**src/rtl/blake2b_block_packer_if.sv**
```systemverilog
`default_nettype none
// +----------------------------------------------------------------------------+
// | Interface : blake2b_block_packer_if                                        |
// | Purpose   : Groups the byte-stream handshake and the BLAKE2b-512 core      |
// |             command bus used by blake2b_block_packer.                      |
// | Signals   : s_data/s_valid/s_last/s_empty/s_ready - message byte stream    |
// |             init_512/next_512/final_512/block/length_512/ready_512 - core  |
// |             msg_sent - pulse when the final command of a message issues    |
// | Modports  : slave  - the packer (consumes stream, drives core commands)    |
// |             master - the environment (drives stream, models the core)      |
// | Note      : the core's "final" flag is carried as final_512 because        |
// |             "final" is a reserved word in SystemVerilog.                   |
// | Revision  : 1.0 - initial release                                          |
// +----------------------------------------------------------------------------+
interface blake2b_block_packer_if #(
  parameter int LEN_W = 128
);
  logic [7:0]       s_data;
  logic             s_valid;
  logic             s_last;
  logic             s_empty;
  logic             s_ready;
  logic             init_512;
  logic             next_512;
  logic             final_512;
  logic [1023:0]    block;
  logic [LEN_W-1:0] length_512;
  logic             ready_512;
  logic             msg_sent;

  modport slave (
    input  s_data, s_valid, s_last, s_empty, ready_512,
    output s_ready, init_512, next_512, final_512, block, length_512, msg_sent
  );

  modport master (
    output s_data, s_valid, s_last, s_empty, ready_512,
    input  s_ready, init_512, next_512, final_512, block, length_512, msg_sent
  );
endinterface
`default_nettype wire

```
**src/rtl/blake2b_block_packer.sv**
```systemverilog
`default_nettype none
// +----------------------------------------------------------------------------+
// | Module    : blake2b_block_packer                                           |
// | Purpose   : Packs a valid/ready byte stream into 128-byte BLAKE2b blocks   |
// |             and drives the BLAKE2b-512 core command interface. A fill      |
// |             buffer and an output buffer let the next block fill while the  |
// |             core works on the current one.                                 |
// | Ports     : clk      - clock, rising edge                                  |
// |             reset_n  - asynchronous active-low reset                       |
// |             bus      - blake2b_block_packer_if.slave (stream + core bus)   |
// | Params    : LEN_W    - width of byte counter and length_512                |
// | Macro     : BLAKE2B_PACKER_LE_EN - defined: byte i at block[8*i+:8]        |
// |             (little-endian); undefined: byte i at block[1023-8*i-:8].      |
// | Revision  : 1.0 - initial release                                          |
// +----------------------------------------------------------------------------+
module blake2b_block_packer #(
  parameter int LEN_W = 128
) (
  input  wire logic             clk,
  input  wire logic             reset_n,
  blake2b_block_packer_if.slave bus
);

  typedef enum logic [1:0] {
    ST_IDLE  = 2'd0,
    ST_PEND  = 2'd1,
    ST_GUARD = 2'd2,
    ST_BUSY  = 2'd3
  } state_t;

  state_t           r_state;
  state_t           w_state_nxt;

  logic [7:0]       r_fcnt;      // fill write index, 0..128
  logic [1023:0]    r_fill;
  logic [LEN_W-1:0] r_bcnt;
  logic             r_lock;      // last byte taken, final command not yet issued
  logic             r_first;
  logic             r_fin_pend;  // fill holds a complete final block awaiting output side
  logic             r_final;
  logic [1023:0]    r_block;
  logic [LEN_W-1:0] r_length;

  // Bit offset of byte slot idx inside a block.
  function automatic logic [9:0] byte_lsb(input logic [6:0] idx);
`ifdef BLAKE2B_PACKER_LE_EN
    byte_lsb = {idx, 3'b000};
`else
    byte_lsb = 10'd1016 - {idx, 3'b000};
`endif
  endfunction

  logic             w_full;
  logic             w_out_free;
  logic             w_s_ready;
  logic             w_acc;
  logic             w_byte;
  logic             w_full_xfer;
  logic             w_last_xfer;
  logic             w_pend_xfer;
  logic             w_xfer;
  logic             w_issue;
  logic [LEN_W-1:0] w_bcnt_inc;
  logic [1023:0]    w_fill_ins;
  logic [1023:0]    w_fill_b;

  assign w_full      = r_fcnt[7];
  // Output side can take a block now: idle, or finishing BUSY this very cycle.
  assign w_out_free  = (r_state == ST_IDLE) | ((r_state == ST_BUSY) & bus.ready_512);
  assign w_s_ready   = ~r_lock & (~w_full | w_out_free);
  assign w_acc       = bus.s_valid & w_s_ready;
  // An empty-message marker carries no data byte.
  assign w_byte      = w_acc & ~(bus.s_last & bus.s_empty);
  // FULL block leaves as non-final once the next byte proves more data follows.
  assign w_full_xfer = w_acc & w_full;
  assign w_last_xfer = w_acc & ~w_full & bus.s_last & w_out_free;
  assign w_pend_xfer = r_fin_pend & w_out_free;
  assign w_xfer      = w_full_xfer | w_last_xfer | w_pend_xfer;
  assign w_issue     = (r_state == ST_PEND) & bus.ready_512;
  assign w_bcnt_inc  = r_bcnt + {{(LEN_W-1){1'b0}}, w_byte};

  // Fill contents with the current byte merged at fcnt, and a fresh fill
  // holding only the current byte at slot 0 (used when a FULL block leaves).
  always_comb begin
    w_fill_ins = r_fill;
    w_fill_b   = '0;
    if (w_byte && !w_full) begin
      w_fill_ins[byte_lsb(r_fcnt[6:0]) +: 8] = bus.s_data;
    end
    if (w_byte) begin
      w_fill_b[byte_lsb(7'd0) +: 8] = bus.s_data;
    end
  end

  always_ff @(posedge clk or negedge reset_n) begin
    if (!reset_n) begin
      r_fcnt     <= '0;
      r_fill     <= '0;
      r_bcnt     <= '0;
      r_lock     <= 1'b0;
      r_first    <= 1'b1;
      r_fin_pend <= 1'b0;
      r_final    <= 1'b0;
      r_block    <= '0;
      r_length   <= '0;
    end else begin
      if (w_xfer) begin
        r_block  <= w_full_xfer ? r_fill : w_fill_ins;
        r_length <= w_full_xfer ? r_bcnt : w_bcnt_inc;
        r_final  <= ~w_full_xfer;
      end

      if (w_full_xfer) begin
        r_fill     <= w_fill_b;
        r_fcnt     <= {7'd0, w_byte};
        r_bcnt     <= w_bcnt_inc;
        r_fin_pend <= bus.s_last;
      end else if (w_xfer) begin
        // Final block left: fill restarts zeroed for the next message.
        r_fill     <= '0;
        r_fcnt     <= '0;
        r_bcnt     <= '0;
        r_fin_pend <= 1'b0;
      end else if (w_acc) begin
        r_fill <= w_fill_ins;
        r_fcnt <= r_fcnt + {7'd0, w_byte};
        r_bcnt <= w_bcnt_inc;
        if (bus.s_last) begin
          r_fin_pend <= 1'b1;
        end
      end

      if (w_acc && bus.s_last) begin
        r_lock <= 1'b1;
      end else if (w_issue && r_final) begin
        r_lock <= 1'b0;
      end

      if (w_issue) begin
        r_first <= r_final;
      end
    end
  end

  always_ff @(posedge clk or negedge reset_n) begin
    if (!reset_n) begin
      r_state <= ST_IDLE;
    end else begin
      r_state <= w_state_nxt;
    end
  end

  always_comb begin
    w_state_nxt = r_state;
    case (r_state)
      ST_IDLE:  if (w_xfer) w_state_nxt = ST_PEND;
      ST_PEND:  if (bus.ready_512) w_state_nxt = ST_GUARD;
      // The core drops ready one cycle after sampling a command.
      ST_GUARD: w_state_nxt = ST_BUSY;
      ST_BUSY:  if (bus.ready_512) w_state_nxt = w_xfer ? ST_PEND : ST_IDLE;
      default:  w_state_nxt = ST_IDLE;
    endcase
  end

  assign bus.s_ready    = w_s_ready;
  assign bus.init_512   = w_issue & r_first;
  assign bus.next_512   = w_issue & ~r_first;
  assign bus.final_512  = (r_state == ST_PEND) & r_final;
  assign bus.block      = r_block;
  assign bus.length_512 = r_length;
  assign bus.msg_sent   = w_issue & r_final;

endmodule
`default_nettype wire
```
**src/flat_wrapper.sv**
```systemverilog
// flat-port wrapper written by rule: the top's interface ports become plain ports
module blake2b_block_packer_flat 
#(
  parameter int LEN_W = 128
)
  (clk, reset_n, bus_s_data, bus_s_valid, bus_s_last, bus_s_empty, bus_ready_512, bus_s_ready, bus_init_512, bus_next_512, bus_final_512, bus_block, bus_length_512, bus_msg_sent);
  blake2b_block_packer_if #(.LEN_W(LEN_W)) bus_i ();
  input  wire logic clk;
  input  wire logic reset_n;
  input wire logic [$bits(bus_i.s_data)-1:0] bus_s_data;
  input wire logic [$bits(bus_i.s_valid)-1:0] bus_s_valid;
  input wire logic [$bits(bus_i.s_last)-1:0] bus_s_last;
  input wire logic [$bits(bus_i.s_empty)-1:0] bus_s_empty;
  input wire logic [$bits(bus_i.ready_512)-1:0] bus_ready_512;
  output wire logic [$bits(bus_i.s_ready)-1:0] bus_s_ready;
  output wire logic [$bits(bus_i.init_512)-1:0] bus_init_512;
  output wire logic [$bits(bus_i.next_512)-1:0] bus_next_512;
  output wire logic [$bits(bus_i.final_512)-1:0] bus_final_512;
  output wire logic [$bits(bus_i.block)-1:0] bus_block;
  output wire logic [$bits(bus_i.length_512)-1:0] bus_length_512;
  output wire logic [$bits(bus_i.msg_sent)-1:0] bus_msg_sent;
  assign bus_i.s_data = bus_s_data;
  assign bus_i.s_valid = bus_s_valid;
  assign bus_i.s_last = bus_s_last;
  assign bus_i.s_empty = bus_s_empty;
  assign bus_i.ready_512 = bus_ready_512;
  assign bus_s_ready = bus_i.s_ready;
  assign bus_init_512 = bus_i.init_512;
  assign bus_next_512 = bus_i.next_512;
  assign bus_final_512 = bus_i.final_512;
  assign bus_block = bus_i.block;
  assign bus_length_512 = bus_i.length_512;
  assign bus_msg_sent = bus_i.msg_sent;
  blake2b_block_packer #(.LEN_W(LEN_W)) u_core (.clk(clk), .reset_n(reset_n), .bus(bus_i));
endmodule
```
**config.mk**
```make
export PLATFORM = ihp-sg13g2
export DESIGN_NAME = blake2b_block_packer_flat
export DESIGN_NICKNAME = d
export VERILOG_FILES = /design/src/rtl/blake2b_block_packer_if.sv /design/src/rtl/blake2b_block_packer.sv /design/src/flat_wrapper.sv
export SDC_FILE = /design/constraint.sdc
export NUM_CORES = 2
export LEC_CHECK = 0
export ABC_CLOCK_PERIOD_IN_PS = 4700
export BUFFER_PORTS_ARGS = -buffer_cell sg13g2_buf_4
export CAP_MARGIN = 15
export CORE_MARGIN = 35
export CORE_UTILIZATION = 50
export DETAILED_ROUTE_END_ITERATION = 12
export MAX_ROUTING_LAYER = Metal4
export PLACE_DENSITY = 0.83
export REMOVE_ABC_BUFFERS = 1
export SYNTH_ARGS = -nofsm -noshare
export SYNTH_HDL_FRONTEND = slang
export SYNTH_SLANG_ARGS = --single-unit
```
**constraint.sdc**
```tcl
create_clock -name clk -period 4.7 [get_ports clk]
set_input_delay 0.94 -clock clk [delete_from_list [all_inputs] [get_ports clk]]
set_output_delay 0.94 -clock clk [all_outputs]
set_load 0.01 [all_outputs]
```
==> flow_summary.ini <==
[status]
status = complete, but fails checks
violations = max-fanout violations

[synth]
synth_area_leaders = dfrbpq_1 (59%), o21ai_1 (7.4%), nand2_1 (5.7%)
ys_ff_latch = 2318
synth.most_common_cell = dfrbpq_1
syn_area_um2 = 193000
synth_top_area_share_pct = 58.85
syn_avg_cell_area_um2 = 18.86
syn_inst = 10230
yosysUniqueCellTypes = 35
synth_ff_type = dfrbpq_1
synthTopCellsByCount = dfrbpq_1 (2,318), o21ai_1 (1,569), nand2_1 (1,505)
yosysSeqAreaShare_pct = 58.85
synth_top_area_cell = dfrbpq_1
ys_warn_count = 1

[power_and_ir_drop]
pwr-share-clk_pct = 36.1
power_frac_comb_pct = 10.7
switching_share_pct = 20.34
ir_drop_mv = 11.66
p_int_w = 0.04136
leakage_nw = 11910
switching_power_w = 0.01056
seqPwrFrac_pct = 53.2
p_per_area_nw_per_um2 = 232.1

[clock_tree]
cts-root-buf = buf_16
clock_latency_ps = 480
cts_tree = built
clock_path_buffers = 4
numClockSinks = 2318
post_cts.repair.setup_buffers = 0
htreeDepth = 6
postCtsHoldBufs = 0
clk_pin_slew_worst_paths_ps = 20
cts_buffers = 371
cts_resized = 0

[global_route]
grt_pass1_vias = 87670
grt_max_degree = 17
grtUsageTotal_pct = 20.22
gr-total-overflow = 0
antenna_found_initial = 1
grt_pass1_wl_mm = 804.7

[die]
dieArea_um2 = 477800
tap_cells = 0
die_h_um = 691.3
num_io_pins = 1171
die_x_um = 691.3
coreArea_um2 = 382700
start_util_pct = 50.43
rows = 163

[worst_setup_path]
cp_max_fo = 8
crit_type = input pin to flop
critPathLaunchType = input pin
slowest_delay_ps = 570
cpMaxStageDelayCell = nor2_1
worstPathArrival_ps = 3850
crit_chain = buf_4 -> nor2b_1 -> nand3_1 -> nor2_1 -> nor2b_1 -> buf_1 -> buf_1 -> a22oi_1 -> o21ai_1
cp_top_family = simple AND/OR/NAND/NOR gates
required_ps = 5040
critPathBufInv = 3
worstSetupEndpointType = flop

[finish]
fill_cells = 17730
syn2layout_area_growth_pct = 15.95
n_antenna_cell = 0
finish.utilization_pct = 58.47
stdcell_count = 11880
nets = 11870
drive_above_1_share_pct = 13.99

[sta]
fmax_mhz = 284.3
period_share_pct = 74.84
min_period_ps = 3517
drv_fanout = 1
relSlewSlack_pct = 65.72
slew_viol_final = 0
tns_ps = 0
worst_pin_slew_ps = 859.6
setup_viol = 0
rsz0062_at_grt = false
whs_ps = 284.8
hold_violations = 0
finClkSkew_ps = 34.27

[drt]
vias = 91560
routed_via_density = 7.705
routed_wl_mm = 574.2
first_pass_iters = 5
wl_per_cell_um = 48.32
drc_errors = 0
first_iter_violations = 9006
ant_nets = 0

[placement]
gp_congestion = 0.7986
numPortBuffers = 1170
place_inst = 11480
hpwlAfterDp_mm = 447.5

[flow_run]
cap_violations = 0

[worst_hold_path]
hold_path.class = flop to flop
==> stage by stage <==
step | area (um2) | setup slack, ps | power [W]
2_1_floorplan | 177700 | -47840 | 0.03190
3_3_place_gp | 205600 | 941.4 | 0.03302
3_5_place_dp | 205600 | 826.7 | 0.03317
4_1_cts | 223800 | 1413 | 0.05161
5_1_grt | 223800 | 1174 | 0.05285
6_report | 223800 | 1183 | 0.05194
==> power groups by stage <==
stage          Combinational [W]  Clock, W  Sequential (W)
4_1_cts                  0.00542    0.0186          0.0276
3_5_place_dp             0.00535         0          0.0278
3_3_place_gp             0.00521         0          0.0278
2_1_floorplan            0.00420         0          0.0277
5_1_grt                  0.00591    0.0193          0.0276
6_report                 0.00555    0.0188          0.0276
==> area by class of cell <==
type	count	area, um2	area share [%]
repair buffers	2638	27830	12.44
clock inverters	2	10.89	0.004865
multi-input cells	6452	63770	28.50
clock buffers	401	18190	8.129
flip-flops and latches	2318	113600	50.75
inverters	72	391.9	0.1752
==> logic make-up after synthesis <==
kind of cell | Yosys count | share of synthesized area [%]
muxes | 600 | 5.642
buffers and inverters | 1463 | 8.112
DFF | 2318 | 58.85
xor gates and xnor gates | 48 | 0.3611
and+or+nand+nor | 3201 | 13.99
AOI/OAI and AO/OA | 2603 | 13.04
==> sequential cells by signal, summed over array words and instances, names as in the netlist <==
| signal | count |
|---|---|
| u_core.r_fin_pend | 1 |
| u_core.bus.block | 1024 |
| u_core.r_first | 1 |
| u_core.r_lock | 1 |
| u_core.r_fill | 1024 |
| u_core.r_fcnt | 8 |
| u_core.r_state | 2 |
| u_core.bus.length_512 | 128 |
| u_core.r_bcnt | 128 |
| u_core.r_final | 1 |
==> worst register-to-register path, stage by stage (launching register included) <==
cell      delay (ps)
dfrbpq_1         220
nor2b_1          420
nand3_1          500
nor2_1           570
nor2b_1          450
buf_1            240
buf_1            330
a22oi_1          200
o21ai_1          120
==> cell usage in the layout, fill, tap and decap left out <==
cell / n
buf_16: 401
inv_1: 74
nor4_2: 35
or4_1: 58
xor2_1: 8
nand3_1: 446
o21ai_1: 1569
a221oi_1: 9
dfrbpq_1: 2318
and3_1: 20
or2_1: 32
a22oi_1: 764
nand2_1: 1505
nand4_1: 121
buf_2: 31
nor2_2: 2
nor4_1: 29
nand2_2: 1
nor3_2: 6
nor3_1: 42
mux2_1: 600
a21oi_2: 5
nand2b_1: 64
nor2_1: 492
xnor2_1: 40
a21oi_1: 225
nand3b_1: 60
and4_1: 19
a21o_1: 31
buf_8: 6
or3_1: 29
and2_1: 218
buf_1: 1425
buf_4: 1176
nor2b_1: 22
==> final timing paths <==
kind                                                        start                           endpoint  slack, ps  cells after the start
max in group asynchronous                                 reset_n     u_core.r_fill[312]$_DFFE_PN0P_       2360                      7
worst max register to register          u_core.r_lock$_DFFE_PN0P_  u_core.bus.block[456]$_DFFE_PN0P_       1530                      8
worst min-delay path            u_core.bus.block[117]$_DFFE_PN0P_  u_core.bus.block[117]$_DFFE_PN0P_        280                      2
worst min register to register  u_core.bus.block[117]$_DFFE_PN0P_  u_core.bus.block[117]$_DFFE_PN0P_        280                      2
min in group asynchronous                                 reset_n     u_core.r_fill[254]$_DFFE_PN0P_        880                      2
worst max-delay path                                  bus_s_valid  u_core.bus.block[456]$_DFFE_PN0P_       1180                      9
==> per-layer routing <==
layer   GRT usage (%)  routed length (um)
Metal5              -                   0
Metal3          24.65              268900
Metal4         0.8218               42220
Metal2          34.19              263100
No activity file was read; power rests on OpenSTA's default activity.
